## src/rtl/spi_fault_injector.sv

```systemverilog
// Inline SPI fault injector: arms on selected decoded commands, waits a number of
// byte boundaries, then replaces or XORs a pattern onto MOSI or MISO, MSB first.
module spi_fault_injector #(
    parameter int NUM_TRIG = 2,
    parameter int PAT_W    = 8,
    parameter int SKIP_W   = 8
) (
    input  logic                  CLK,
    input  logic                  async_reset_n,
    input  logic                  MOSI_IN,
    output logic                  MOSI_OUT,
    input  logic                  MISO_IN,
    output logic                  MISO_OUT,
    input  logic                  io_MOSIReadSuccess,
    input  logic [5:0]            io_MOSICommand,
    input  logic                  io_BufferChanged,
    input  logic                  cfg_enable,
    input  logic [NUM_TRIG-1:0]   cfg_trig_valid,
    input  logic [NUM_TRIG*6-1:0] cfg_trig_cmd,
    input  logic [SKIP_W-1:0]     cfg_skip,
    input  logic [PAT_W-1:0]      cfg_pattern,
    input  logic [1:0]            cfg_mode,
    input  logic                  cfg_repeat,
    output logic [7:0]            io_InjectCount,
    output logic                  io_Injecting,
    output logic [7:0]            io___dbg_state
);

    localparam int BIT_W = (PAT_W > 1) ? $clog2(PAT_W) : 1;

    typedef enum logic [2:0] {
        ST_IDLE   = 3'd0,
        ST_ARMED  = 3'd1,
        ST_DELAY  = 3'd2,
        ST_INJECT = 3'd3,
        ST_DONE   = 3'd4
    } state_t;

    // Every matching slot triggers identically, so the lowest-index winner reduces to an OR.
    function automatic logic trig_match(input logic [NUM_TRIG-1:0]   valid,
                                        input logic [NUM_TRIG*6-1:0] cmds,
                                        input logic [5:0]            cmd);
        logic hit;
        hit = 1'b0;
        for (int i = 0; i < NUM_TRIG; i++) begin
            hit = hit | (valid[i] & (cmds[6*i +: 6] == cmd));
        end
        return hit;
    endfunction

    state_t             state_r;
    logic               sel_mosi_r;
    logic               sel_miso_r;
    logic               drive_r;
    logic               rs_hist_r;
    logic               bc_hist_r;
    logic [SKIP_W-1:0]  skip_cnt_r;
    logic [BIT_W-1:0]   bit_cnt_r;
    logic [PAT_W-1:0]   pat_r;
    logic [1:0]         mode_r;
    logic [7:0]         inject_cnt_r;

    logic               rs_rise_s;
    logic               rs_fall_s;
    logic               bc_rise_s;
    logic               hit_s;
    logic               start_s;
    logic [PAT_W-1:0]   start_pat_s;
    logic [1:0]         start_mode_s;

    assign rs_rise_s = io_MOSIReadSuccess & ~rs_hist_r;
    assign rs_fall_s = ~io_MOSIReadSuccess & rs_hist_r;
    assign bc_rise_s = io_BufferChanged & ~bc_hist_r;
    assign hit_s     = trig_match(cfg_trig_valid, cfg_trig_cmd, io_MOSICommand);

    // Injection start: immediate on a zero-skip trigger, or on the byte edge that empties the delay.
    always_comb begin
        start_s      = 1'b0;
        start_pat_s  = pat_r;
        start_mode_s = mode_r;
        case (state_r)
            ST_ARMED: begin
                start_pat_s  = cfg_pattern;
                start_mode_s = cfg_mode;
                start_s      = rs_rise_s & hit_s & (cfg_skip == {SKIP_W{1'b0}});
            end
            ST_DELAY: begin
                start_s = ~rs_fall_s & bc_rise_s & (skip_cnt_r == SKIP_W'(1));
            end
            default: begin
                start_s = 1'b0;
            end
        endcase
    end

    // Control FSM, edge history and injection counter, all on the falling SPI edge.
    always_ff @(negedge CLK or negedge async_reset_n) begin
        if (!async_reset_n) begin
            state_r      <= ST_IDLE;
            sel_mosi_r   <= 1'b0;
            sel_miso_r   <= 1'b0;
            drive_r      <= 1'b0;
            rs_hist_r    <= 1'b0;
            bc_hist_r    <= 1'b0;
            skip_cnt_r   <= {SKIP_W{1'b0}};
            bit_cnt_r    <= {BIT_W{1'b0}};
            pat_r        <= {PAT_W{1'b0}};
            mode_r       <= 2'b00;
            inject_cnt_r <= 8'd0;
        end else begin
            rs_hist_r <= io_MOSIReadSuccess;
            bc_hist_r <= io_BufferChanged;
            if (!cfg_enable) begin
                state_r    <= ST_IDLE;
                sel_mosi_r <= 1'b0;
                sel_miso_r <= 1'b0;
            end else if (start_s) begin
                state_r    <= ST_INJECT;
                sel_mosi_r <= ~start_mode_s[1];
                sel_miso_r <= start_mode_s[1];
                drive_r    <= start_pat_s[PAT_W-1];
                bit_cnt_r  <= BIT_W'(PAT_W - 1);
                pat_r      <= start_pat_s;
                mode_r     <= start_mode_s;
                skip_cnt_r <= {SKIP_W{1'b0}};
            end else begin
                case (state_r)
                    ST_IDLE: begin
                        state_r <= ST_ARMED;
                    end
                    ST_ARMED: begin
                        if (rs_rise_s && hit_s) begin
                            pat_r      <= cfg_pattern;
                            mode_r     <= cfg_mode;
                            skip_cnt_r <= cfg_skip;
                            state_r    <= ST_DELAY;
                        end
                    end
                    ST_DELAY: begin
                        // A transaction ending before the target byte cancels the injection.
                        if (rs_fall_s) begin
                            state_r <= ST_ARMED;
                        end else if (bc_rise_s) begin
                            skip_cnt_r <= skip_cnt_r - SKIP_W'(1);
                        end
                    end
                    ST_INJECT: begin
                        if (bit_cnt_r != {BIT_W{1'b0}}) begin
                            drive_r   <= pat_r[bit_cnt_r - BIT_W'(1)];
                            bit_cnt_r <= bit_cnt_r - BIT_W'(1);
                        end else begin
                            sel_mosi_r <= 1'b0;
                            sel_miso_r <= 1'b0;
                            drive_r    <= 1'b0;
                            state_r    <= ST_DONE;
                            if (inject_cnt_r != 8'hFF) begin
                                inject_cnt_r <= inject_cnt_r + 8'd1;
                            end
                        end
                    end
                    ST_DONE: begin
                        if (cfg_repeat) begin
                            state_r <= ST_ARMED;
                        end
                    end
                    default: begin
                        state_r    <= ST_IDLE;
                        sel_mosi_r <= 1'b0;
                        sel_miso_r <= 1'b0;
                    end
                endcase
            end
        end
    end

    assign MOSI_OUT       = sel_mosi_r ? (mode_r[0] ? (MOSI_IN ^ drive_r) : drive_r) : MOSI_IN;
    assign MISO_OUT       = sel_miso_r ? (mode_r[0] ? (MISO_IN ^ drive_r) : drive_r) : MISO_IN;
    assign io_Injecting   = sel_mosi_r | sel_miso_r;
    assign io_InjectCount = inject_cnt_r;
    assign io___dbg_state = {5'b00000, state_r};

endmodule
```

## config.mk

```make
export PLATFORM = ihp-sg13g2
export DESIGN_NAME = spi_fault_injector
export DESIGN_NICKNAME = d
export VERILOG_FILES = /design/src/rtl/spi_fault_injector.sv
export SDC_FILE = /design/constraint.sdc
export NUM_CORES = 1
export LEC_CHECK = 0
export ABC_AREA = 1
export BUFFER_PORTS_ARGS = -buffer_cell sg13g2_buf_2
export CAP_MARGIN = 20
export CORE_MARGIN = 20
export CORE_UTILIZATION = 55
export DETAILED_ROUTE_END_ITERATION = 10
export GPL_TIMING_DRIVEN = 0
export PLACE_DENSITY = 0.82
export SETUP_SLACK_MARGIN = 0.4
export SLEW_MARGIN = 20
export SYNTH_ARGS = -nofsm -noshare
export SYNTH_HDL_FRONTEND = slang
export SYNTH_SLANG_ARGS = --single-unit
```

## constraint.sdc

```tcl
create_clock -name CLK -period 1.9 [get_ports CLK]
set_clock_uncertainty 0.2 [all_clocks]
set_input_delay 0.57 -clock CLK [delete_from_list [all_inputs] [get_ports CLK]]
set_output_delay 0.57 -clock CLK [all_outputs]
set_load 0.02 [all_outputs]
```

==> results of run 1 <==
[cells in the mapped netlist, drive strengths merged (7+ instances only)]
cell type | n | share of area
nand3 | 30 | 0.063
nor3 | 7 | 0.016
buf | 8 | 0.016
nand2b | 12 | 0.025
nor2 | 26 | 0.044
inv | 49 | 0.063
nand2 | 99 | 0.17
nor2b | 10 | 0.021
xnor2 | 11 | 0.037
a21oi | 7 | 0.015
dfrbpq | 37 | 0.42
o21ai | 24 | 0.051
[metal layers]
| layer | up-vias | wire (um) | global-route usage |
|---|---|---|---|
| Metal1 | 1481 | - | - |
| Metal2 | 1621 | 8280 | 0.337 |
| Metal3 | 442 | 5810 | 0.146 |
| Metal4 | 18 | 3430 | 0.0310 |
| Metal5 | - | 113 | 0 |
[what timing repair did]
item | in CTS | in global routing
resized for setup | 79 | 35
setup endpoints to repair | 88 | 88
pin swaps | 18 | 18
setup buffers | 51 | 18
[logic make-up after synthesis]
logic type      share of synthesized area
compound gates                     0.0769
flops                               0.422
buf+inv                            0.0786
xor+xnor                           0.0541
mux                               0.00422
other cells                       0.00169
simple gates                        0.362
[per-stage QoR]
step / total power [uW] / hold WS [ps] / TNS, ps
floorplan: 1950 / 69.0 / -23820
detailed placement: 2170 / 77.8 / -53250
CTS: 2800 / 93.2 / -25830
finish: 3190 / 103 / -35290
global route: 3290 / 130 / -37290
global placement: 2130 / 73.8 / -51470
[layout make-up]
class	count	area, um^2
tie	5	36.3
clock buffer	9	131
sequential	37	1840
buffer	8	76.2
clock inverter	40	218
timing repair buffer	140	1970
multi-input combinational	245	2350
fill	147	414
inverter	48	279
[critical path: stages]
cell	delay [ps]
buf_16	50
nand2b_1	90
or2_1	160
nor2_2	100
nand3_1	190
buf_2	140
nand2_2	50
nand2_2	90
nand2_2	70
buf_8	80
nand2_2	50
buf_2	110
nand2_1	60
nand2_1	70
[flip-flops by register name, summed over array words and instances (netlist names)]
register,cells
rs_hist_r,1
bit_cnt_r,3
drive_r,1
io_InjectCount,8
state_r,3
sel_miso_r,1
bc_hist_r,1
sel_mosi_r,1
skip_cnt_r,8
pat_r,8
mode_r,2
[power by group]
group	switching [uW]	internal (uW)
clock network	394	242
registers	119	1290
logic	679	463
[final timing paths]
| path | start | to | cells past startpoint |
|---|---|---|---|
| max | io_BufferChanged | skip_cnt_r[2]$_DFFE_NN0P_ | 14 |
| min | pat_r[1]$_DFFE_NN0P_ | pat_r[1]$_DFFE_NN0P_ | 2 |
| max reg2reg | state_r[0]$_DFFE_NN0P_ | skip_cnt_r[2]$_DFFE_NN0P_ | 16 |
| min reg2reg | pat_r[1]$_DFFE_NN0P_ | pat_r[1]$_DFFE_NN0P_ | 2 |
| max in group asynchronous | async_reset_n | io_InjectCount[4]$_DFFE_NN0P_ | 4 |
| min in group asynchronous | async_reset_n | pat_r[7]$_DFFE_NN0P_ | 2 |
==> metrics.sh, run 1 <==
CLK_PIN_SLEW_WORST_PATHS_PS=30
TIMING.FINAL.MAX_SLEW_VIOLATIONS=0
POST_SYNTH.CELL_AREA_AVG_UM2=12.6
FINAL_CELL_MIX='inv_1, buf_1, nand2_1'
FINALWIRELENGTH_MM=17.6
CRIT_PATH_START_KIND='primary input'
TIMING.HOLD.WORST.CLASS='reg2reg'
DRC_ERRORS=0
TRANSITION_AT_THE_PIN_WITH_THE_SMALLEST_MAX_TRANSITION_SLACK_PS=251
INITIALDRTVIOLATIONCOUNT=422
DIEWIDTH_UM=128
ANTENNA_FOUND_INITIAL=0
CRIT_FANOUT=4
CTS_HOLD_BUFFERS=0
DPL.CELL_COUNT=415
CTSHTREEMAXLEVEL=3
ANTENNA_DIODE_COUNT=0
WORSTPATHREQUIRED_PS=850
SYNTH_FLOP_CELL='dfrbpq_1'
GRT_PASS1_WL_MM=21.4
SLEW-LIMIT-HEADROOM=0.900
MEAN_ROUTED_WIRELENGTH_PER_CELL_UM=33.2
SYNTH.CELL_AREA_MM2=0.00429
YOSYSWARNINGS=1
DPL-INSTANCE-AREA_MM2=0.00505
DRV_FANOUT=0
VIAS_IN_THE_FIRST_GLOBAL_ROUTE=3009
FINALCOREUTILIZATION=0.943
DRIVE_GT1_FRAC=0.321
STATUS='finished, violations left'
NUM-NETS-FINAL=577
STARTING_UTILIZATION_OF_THE_CORE_AREA=0.588
POWER_DENSITY_mW_PER_MM2=462
TOP_LEVEL_PORTS=65
ARRIVAL_PS=1880
HOLD_VIOLATIONS=0
FINALSETUPVIOLCOUNT=49
CTS_ROOT_BUFFER='buf_4'
CLOCK-SINKS=37
DIE_HEIGHT_UM=128
TAP-CELL-COUNT=0
VIAS_PER_CELL=6.70
GRT_REMAINING_OVERFLOW=0
YS_SEQ_AREA_FRAC=0.422
DPL_WORST_SLACK_PS=-1120
CLK-INSERTION-DELAY-LATE_PS=250
PLACE_HPWL_MM=7.13
TIMING.CRITICAL_PATH.TO_TYPE='register'
CTS-BUFFERS-INSERTED=9
LEADING_CELL_TYPE_IN_THE_LAYOUT_FILL_AND_TAPS_EXCLUDED='inv_1'
GRT_SETUP_UNREPAIRED='yes'
DIE-AREA_MM2=0.0165
STDCELL_AREA_MM2=0.00689
VIOLATIONS='setup timing'
FINISH.CELL_COUNT_WITHOUT_FILLERS=532
YOSYS.CELL_TYPES.COUNT=26
SETUP_WS_PS=-1030
SETUP_CRIT_PATH_KIND='in2reg'
CTS_TREE='done'
DRT.ANTENNA.VIOLATING_NETS=0
GRT_USE_TOTAL=0.122
CTSLONGESTPATHBUFFERS=2
SYNTH_CELLS=340
FLOW.AREA_GROWTH_FROM_SYNTHESIS_PCT=60.5
RRSETUPSLACK_PS=-330
SYNTH-SEQ-CELLS=37
CORE_MM2=0.00730
GRT_MAX_DEGREE=9
P_LEAK_uW=0.115
MAX_CAP_VIOLATIONS=0
GP_ROUTABILITY_CONGESTION=0.525
FIRST_PASS_ITERS=5
PLACEMENT.IO_BUFFERS=59
STD_CELL_ROWS=22
VIAS=3562
VDD.IR_DROP.WORST_mV=9.61
(Power assumes the default switching activity.)
==> run 2, diff against run 1 <==
Settings changed: CORE_MARGIN 20 to 35.
==> run 2 against run 1 <==
The run still ends with setup timing unresolved; count of clock-buffer cells in the layout is the same; sequential power is essentially flat; sequential cell count is the same; combinational power shrank 4%; non-clock buffer count shrank 7; largest cell class unchanged; largest power group unchanged.
==> metrics.sh, run 2 (synthesis gave the netlist of run 1 again) <==
STATUS='finished, violations left'  # unchanged
VIOLATIONS='setup timing'  # unchanged
TIMING.CRITICAL_PATH.TO_TYPE='register'  # unchanged
WORSTPATHREQUIRED_PS=850  # about the same
DIEWIDTH_UM=158  # was 128 um
CTS_ROOT_BUFFER='buf_4'  # unchanged
FIN_SETUP_TNS_PS=-30860  # was -35290 ps
DRIVE_GT1_FRAC=0.328  # was 0.321
TAP-CELL-COUNT=0  # unchanged
DRT.ANTENNA.VIOLATING_NETS=0  # unchanged
SETUP_WS_PS=-864  # was -1030 ps
DELAY_CONTRIBUTED_BY_THE_SLOWEST_STAGE_OF_THE_CRITICAL_PATH_PS=150  # was 190 ps
TIMING.FINAL.MAX_SLEW_VIOLATIONS=0  # unchanged
INTERNAL_POWER_uW=1990  # about the same
CTS_TREE='done'  # unchanged
ANTENNA_FOUND_INITIAL=0  # unchanged
GRT_USE_TOTAL=0.0753  # was 0.122
POWER.SWITCHING_uW=1150  # was 1190 uW
POWER_DENSITY_mW_PER_MM2=464  # was 462 mW/mm^2
POWER_uW=3140  # was 3190 uW
DRC_ERRORS=0  # unchanged
P_SW_FRAC=0.365  # was 0.374
FINAL_CELL_MIX='inv_1, nand2_1, buf_1'  # was inv_1, buf_1, nand2_1
NUM-NETS-FINAL=570  # was 577
VIAS_IN_THE_FIRST_GLOBAL_ROUTE=2935  # was 3009
CTS-BUFFERS-INSERTED=9  # unchanged
ANTENNA_DIODE_COUNT=0  # unchanged
SLEW-LIMIT-HEADROOM=0.898  # was 0.900
MAX_CAP_VIOLATIONS=0  # unchanged
CLKPWRFRAC=0.198  # was 0.199
GP_ROUTABILITY_CONGESTION=0.519  # was 0.525
STARTING_UTILIZATION_OF_THE_CORE_AREA=0.585  # was 0.588
DPL-INSTANCE-AREA_MM2=0.00505  # unchanged
PWR-SHARE-COMB=0.349  # was 0.359
GRT_MAX_DEGREE=9  # unchanged
VIAS_PER_CELL=6.47  # was 6.70
FIRST_PASS_ITERS=4  # was 5
HOLD_SLACK_PS=104  # was 103 ps
LEADING_CELL_TYPE_IN_THE_LAYOUT_FILL_AND_TAPS_EXCLUDED='inv_1'  # unchanged
CRIT_FANOUT=6  # was 4
PLACEMENT.IO_BUFFERS=59  # unchanged
HOLD_VIOLATIONS=0  # unchanged
SETUP_CRIT_PATH_KIND='in2reg'  # unchanged
DIE-AREA_MM2=0.0251  # was 0.0165 mm^2
WORST_PATH_MAX_DELAY_CELL='or2_1'  # was nand3_1
MEAN_ROUTED_WIRELENGTH_PER_CELL_UM=31.5  # was 33.2 um
TOP_LEVEL_PORTS=65  # unchanged
STD_CELL_ROWS=22  # unchanged
DRV_FANOUT=0  # unchanged
FLOW.AREA_GROWTH_FROM_SYNTHESIS_PCT=57.4  # was 60.5%
CTS_HOLD_BUFFERS=0  # unchanged
CLOCK-SINKS=37  # unchanged
CLK-INSERTION-DELAY-LATE_PS=260  # was 250 ps
GRT_PASS1_WL_MM=20.8  # was 21.4 mm
PLACE_HPWL_MM=8.14  # was 7.13 mm
PORTION_OF_TOTAL_POWER_ATTRIBUTED_TO_SEQUENTIAL_CELLS=0.453  # was 0.442
P_LEAK_uW=0.123  # was 0.115 uW
MULTI_INPUT_COMB_AREA_MM2=0.00235  # about the same
REGISTER_AREA_MM2=0.00184  # about the same
CLK_PIN_SLEW_WORST_PATHS_PS=30  # about the same
FILLERS=161  # was 147
CRIT_PATH_FREQUENT_CELL='nand2_2'  # unchanged
PATH_DELAY_FAMILY='simple AND/OR/NAND/NOR gates'  # unchanged
VDD.IR_DROP.WORST_mV=5.04  # was 9.61 mV
ARRIVAL_PS=1710  # was 1880 ps
STDCELL_AREA_MM2=0.00676  # was 0.00689 mm^2
GRT_REMAINING_OVERFLOW=0  # unchanged
CRIT_PATH_START_KIND='primary input'  # unchanged
DIE_HEIGHT_UM=158  # was 128 um
INITIALDRTVIOLATIONCOUNT=415  # was 422
TIMING.HOLD.WORST.CLASS='reg2reg'  # unchanged
CRITICAL_PATH_BUF_INV_COUNT=3  # was 4
GRT_SETUP_UNREPAIRED='yes'  # unchanged
TRANSITION_AT_THE_PIN_WITH_THE_SMALLEST_MAX_TRANSITION_SLACK_PS=255  # was 251 ps
CTSLONGESTPATHBUFFERS=2  # unchanged
CTSHTREEMAXLEVEL=3  # unchanged
VIAS=3399  # was 3562
DPL_WORST_SLACK_PS=-1120  # about the same
CORE_MM2=0.00734  # was 0.00730 mm^2
FINALWIRELENGTH_MM=16.6  # was 17.6 mm
FINALSETUPVIOLCOUNT=50  # was 49
CRIT_PATH_CELL_TRACE='buf_16 -> nand2b_1 -> or2_1 -> nor2_2 -> nand3_1 -> buf_2 -> nand2_2 -> buf_1 -> nand2_2 -> nand2_2 -> nand2_2 -> nand2_1 -> nand2_1'  # was buf_16 -> nand2b_1 -> or2_1 -> nor2_2 -> nand3_1 -> buf_2 -> nand2_2 -> nand2_2 -> nand2_2 -> buf_8 -> nand2_2 -> buf_2 -> nand2_1 -> nand2_1
[run 2: changes by cell type in the layout (fill, tap and decap cells not counted), sizes merged]
cell / change
buf: -7
[run 2: metal layers]
layer   vias to the layer above  GRT usage  wire length (um)
Metal1                     1466          -                 -
Metal2                     1526      0.209              7700
Metal3                      394     0.0947              5710
Metal4                       13     0.0114              3080
Metal5                        -          0                58
[run 2: power groups by stage]
stage                     logic (uW)  registers [uW]  clock network (uW)
after floorplan                  462            1410                85.3
after global placement           647            1400                85.3
after detailed placement         686            1410                85.3
after CTS                        862            1390                 532
after global routing            1150            1430                 667
final                           1100            1420                 620
[run 2: layout make-up]
type / count / share of cell area
flip-flops and latches: 37 / 0.272
multi-input cells: 245 / 0.348
clock inverters: 40 / 0.0322
plain buffers: 8 / 0.0113
clock buffers: 9 / 0.0193
tie cells: 5 / 0.00537
inverters: 48 / 0.0421
repair buffers: 133 / 0.271
[run 2: worst paths after layout]
check / start / end / slack (ps) / cells past startpoint
worst max-delay path: io_BufferChanged / state_r[1]$_DFFE_NN0P_ / -860 / 13
worst min-delay path: pat_r[7]$_DFFE_NN0P_ / pat_r[7]$_DFFE_NN0P_ / 100 / 2
worst max register to register: state_r[1]$_DFFE_NN0P_ / state_r[1]$_DFFE_NN0P_ / -160 / 15
worst min register to register: pat_r[7]$_DFFE_NN0P_ / pat_r[7]$_DFFE_NN0P_ / 100 / 2
max in group asynchronous: async_reset_n / mode_r[0]$_DFFE_NN0P_ / 0 / 4
min in group asynchronous: async_reset_n / io_InjectCount[4]$_DFFE_NN0P_ / 1360 / 3
[run 2: what timing repair did]
action / 4_1_cts / 5_1_grt
setup buffers: 45 / 17
setup endpoints to repair: 88 / 88
gates resized for setup: 83 / 36
pin swaps: 15 / 22
[run 2: worst register-to-register path, stage by stage (launching register included)]
cell and delay, ps:
dfrbpq_2 190, buf_1 130, inv_1 80, nor3_2 120, buf_1 250, inv_2 90
nor2_2 80, nand3_1 120, buf_2 120, nand2_2 50, buf_1 120, nand2_2 140
nand2_2 60, nand2_2 80, nand2_1 70, nand2_1 60
[run 2: stage by stage]
step	instances	util
after global routing	525	0.920
after detailed placement	415	0.688
final	525	0.920
after global placement	403	0.676
after CTS	508	0.876
after floorplan	344	-
==> run 3, diff against run 2 <==
Settings changed: ABC_AREA 1 to not set.
==> run 3 against run 2 <==
The run still ends with setup timing unresolved; highest routed layer unchanged; combinational power shrank 73%; utilization is 1.5 points higher; critical path depth shrank 3; critical endpoint is now pat_r[6]$_DFFE_NN0P_.
==> metrics.sh, run 3 <==
STATUS='finished, violations left'  # unchanged
VIOLATIONS='setup timing'  # unchanged
VIAS_IN_THE_FIRST_GLOBAL_ROUTE=2654  # was 2935
DRIVE_GT1_FRAC=0.338  # was 0.328
STD_CELL_ROWS=22  # unchanged
TIMING.HOLD.WORST.CLASS='reg2reg'  # unchanged
PLACE_HPWL_MM=8.31  # was 8.14 mm
CTS-BUFFERS-INSERTED=9  # unchanged
TAP-CELL-COUNT=0  # unchanged
VDD.IR_DROP.WORST_mV=3.77  # was 5.04 mV
SYNTHMOSTINSTANTIATEDCELL='dfrbpq_1'  # was nand2_1
FLOW.AREA_GROWTH_FROM_SYNTHESIS_PCT=59.2  # was 57.4%
DIE-AREA_MM2=0.0252  # was 0.0251 mm^2
FRACTION_OF_THE_MAPPED_NETLIST_AREA_IN_COMPOUND_GATES=0.126  # was 0.0769
FINALCOREUTILIZATION=0.936  # was 0.920
ANTENNA_FOUND_INITIAL=0  # unchanged
SYNTH.MUX.AREA_FRACTION=0.0761  # was 0.00422
YOSYSWARNINGS=1  # unchanged
SETUP_WS_PS=-820  # was -864 ps
DRC_ERRORS=0  # unchanged
DIEWIDTH_UM=159  # was 158 um
CLOCK-SINKS=37  # unchanged
NUM-NETS-FINAL=492  # was 570
CTS_ROOT_BUFFER='buf_4'  # unchanged
YOSYS.AREA.TOP_TYPE_SHARE=0.420  # was 0.422
DIE_HEIGHT_UM=159  # was 158 um
VIAS=3147  # was 3399
INITIALDRTVIOLATIONCOUNT=412  # was 415
TIMING.FINAL.MAX_SLEW_VIOLATIONS=0  # unchanged
CTSHTREEMAXLEVEL=3  # unchanged
MEAN_ROUTED_WIRELENGTH_PER_CELL_UM=37.3  # was 31.5 um
CORE_MM2=0.00734  # unchanged
SYNTH_COMB_AREA_LEADER='simple AND/OR/NAND/NOR gates'  # unchanged
DRT.ANTENNA.VIOLATING_NETS=0  # unchanged
CTS_TREE='done'  # unchanged
ARRIVAL_PS=1680  # was 1710 ps
FINALSETUPVIOLCOUNT=49  # was 50
YS_SEQ_AREA_FRAC=0.420  # was 0.422
P_LEAK_uW=0.117  # was 0.123 uW
TIMING.CRITICAL_PATH.TO_TYPE='register'  # unchanged
SYNTH_FLOP_CELL='dfrbpq_1'  # unchanged
SYNTH_CELLS=273  # was 340
GRT_USE_TOTAL=0.0699  # was 0.0753
STARTING_UTILIZATION_OF_THE_CORE_AREA=0.588  # was 0.585
GRT_MAX_DEGREE=9  # unchanged
MAX_CAP_VIOLATIONS=0  # unchanged
SYNTHTOPCELLSBYCOUNT='dfrbpq_1, o21ai_1, a21oi_1'  # was nand2_1, inv_1, dfrbpq_1
SYNTH.CELL_AREA_MM2=0.00432  # was 0.00429 mm^2
TRANSITION_AT_THE_PIN_WITH_THE_SMALLEST_MAX_TRANSITION_SLACK_PS=312  # was 255 ps
PLACEMENT.IO_BUFFERS=59  # unchanged
BIGGEST_AREA_CONTRIBUTORS_IN_THE_SYNTHESIZED_NETLIST='dfrbpq_1, mux2_1, o21ai_1'  # was dfrbpq_1, nand2_1, nand3_1
GRT_PASS1_WL_MM=19.9  # was 20.8 mm
ANTENNA_DIODE_COUNT=0  # unchanged
YOSYS.AREA_SHARE.SIMPLE=0.264  # was 0.362
YOSYS.CELL_TYPES.COUNT=36  # was 26
SLEW-LIMIT-HEADROOM=0.875  # was 0.898
CTS_HOLD_BUFFERS=0  # unchanged
FINALWIRELENGTH_MM=16.7  # was 16.6 mm
POST_SYNTH.CELL_AREA_AVG_UM2=15.8  # was 12.6 um^2
GRT_REMAINING_OVERFLOW=0  # unchanged
SYNTH_TOP_CELL_BY_AREA='dfrbpq_1'  # unchanged
WORSTPATHREQUIRED_PS=860  # was 850 ps
FINAL_CELL_MIX='inv_1, buf_1, buf_2'  # was inv_1, nand2_1, buf_1
VIAS_PER_CELL=7.04  # was 6.47
GRT_SETUP_UNREPAIRED='yes'  # unchanged
CLK-INSERTION-DELAY-LATE_PS=250  # was 260 ps
DRV_FANOUT=0  # unchanged
FIRST_PASS_ITERS=4  # unchanged
SYNTH-SEQ-CELLS=37  # unchanged
POWER_DENSITY_mW_PER_MM2=292  # was 464 mW/mm^2
CRIT_FANOUT=8  # was 6
LEADING_CELL_TYPE_IN_THE_LAYOUT_FILL_AND_TAPS_EXCLUDED='inv_1'  # unchanged
SETUP_CRIT_PATH_KIND='in2reg'  # unchanged
POWER_uW=2010  # was 3140 uW
GP_ROUTABILITY_CONGESTION=0.568  # was 0.519
CTSLONGESTPATHBUFFERS=2  # unchanged
CLK_PIN_SLEW_WORST_PATHS_PS=40  # was 30 ps
POST_SYNTHESIS_XOR_XNOR_AREA_FRACTION=0.0605  # was 0.0541
TOP_LEVEL_PORTS=65  # unchanged
HOLD_VIOLATIONS=0  # unchanged
CRIT_PATH_START_KIND='primary input'  # unchanged
run 3: changes by cell type in the layout (fill, tap and decap cells not counted), sizes merged, moves of 3 or more:
cell	change
nand2	-84
inv	-36
nand3	-19
mux2	+15
a21oi	+12
nor4	+9
nor2	-8
and2	+6
nor3	+6
buf	-5
a21o	+4
or3	+4
and3	+3
xor2	+3
run 3: cell families after synthesis:
family,count (synthesis)
compound gates,56
xor+xnor,18
buf+inv,27
flops,37
mux,17
other cells,1
simple gates,117
run 3: area by class of cell:
type                            instances  area, um^2
Clock buffer                            9         131
Multi-Input combinational cell        208        2430
Clock inverter                         40         218
Buffer                                 14         174
Timing Repair Buffer                  122        1980
Tie cell                                5        36.3
Fill cell                             148         472
Sequential cell                        37        1840
Inverter                               12        65.3
run 3: path summary, 6_finish.rpt:
path,from,depth (start not counted),to,slack (ps)
hold / removal,pat_r[2]$_DFFE_NN0P_,1,pat_r[2]$_DFFE_NN0P_,120
max in group asynchronous,async_reset_n,3,mode_r[1]$_DFFE_NN0P_,70
min in group asynchronous,async_reset_n,2,skip_cnt_r[4]$_DFFE_NN0P_,1330
setup reg to reg,state_r[0]$_DFFE_NN0P_,12,sel_miso_r$_DFFE_NN0P_,-220
hold reg to reg,pat_r[2]$_DFFE_NN0P_,1,pat_r[2]$_DFFE_NN0P_,120
setup / recovery,cfg_trig_cmd[4],10,pat_r[6]$_DFFE_NN0P_,-820
run 3: per-layer routing:
| metal | global-route usage | routed length, um | share of wire | vias up |
|---|---|---|---|---|
| Metal1 | - | - | - | 1337 |
| Metal2 | 0.167 | 7700 | 0.46 | 1487 |
| Metal3 | 0.112 | 6960 | 0.42 | 314 |
| Metal4 | 0.00630 | 1960 | 0.12 | 9 |
| Metal5 | 0 | 37 | 0.0022 | - |
run 3: through the flow:
stage                     hold WS, ps  setup slack [ps]  instance area (um^2)  setup TNS, ps  instances
after global routing              139              -847                  6870         -29960        447
after floorplan                  80.9              -751                  4450         -22500        277
after global placement           70.5              -973                  4980         -49260        336
after detailed placement         69.4             -1370                  5090         -51360        350
final                             125              -820                  6870         -29000        447
after CTS                         114              -758                  6590         -25990        435
run 3: repair_timing:
action	4_1_cts	5_1_grt
gates resized for setup	86	22
endpoints found under the hold margin	0	0
endpoints found under the setup margin	88	88
pin swaps	28	20
setup buffers	37	12
run 3: worst max-delay path, cell delays in order:
cell	delay (ps)
buf_8	60
xnor2_1	100
and4_1	170
a22oi_1	80
buf_4	100
buf_8	80
nor3_2	140
buf_8	130
buf_16	80
mux2_1	170
run 3: report_power, final:
group | switching, uW | internal, uW
Combinational | 131 | 165
Clock | 380 | 241
Sequential | 16.0 | 1070
Total | 527 | 1480
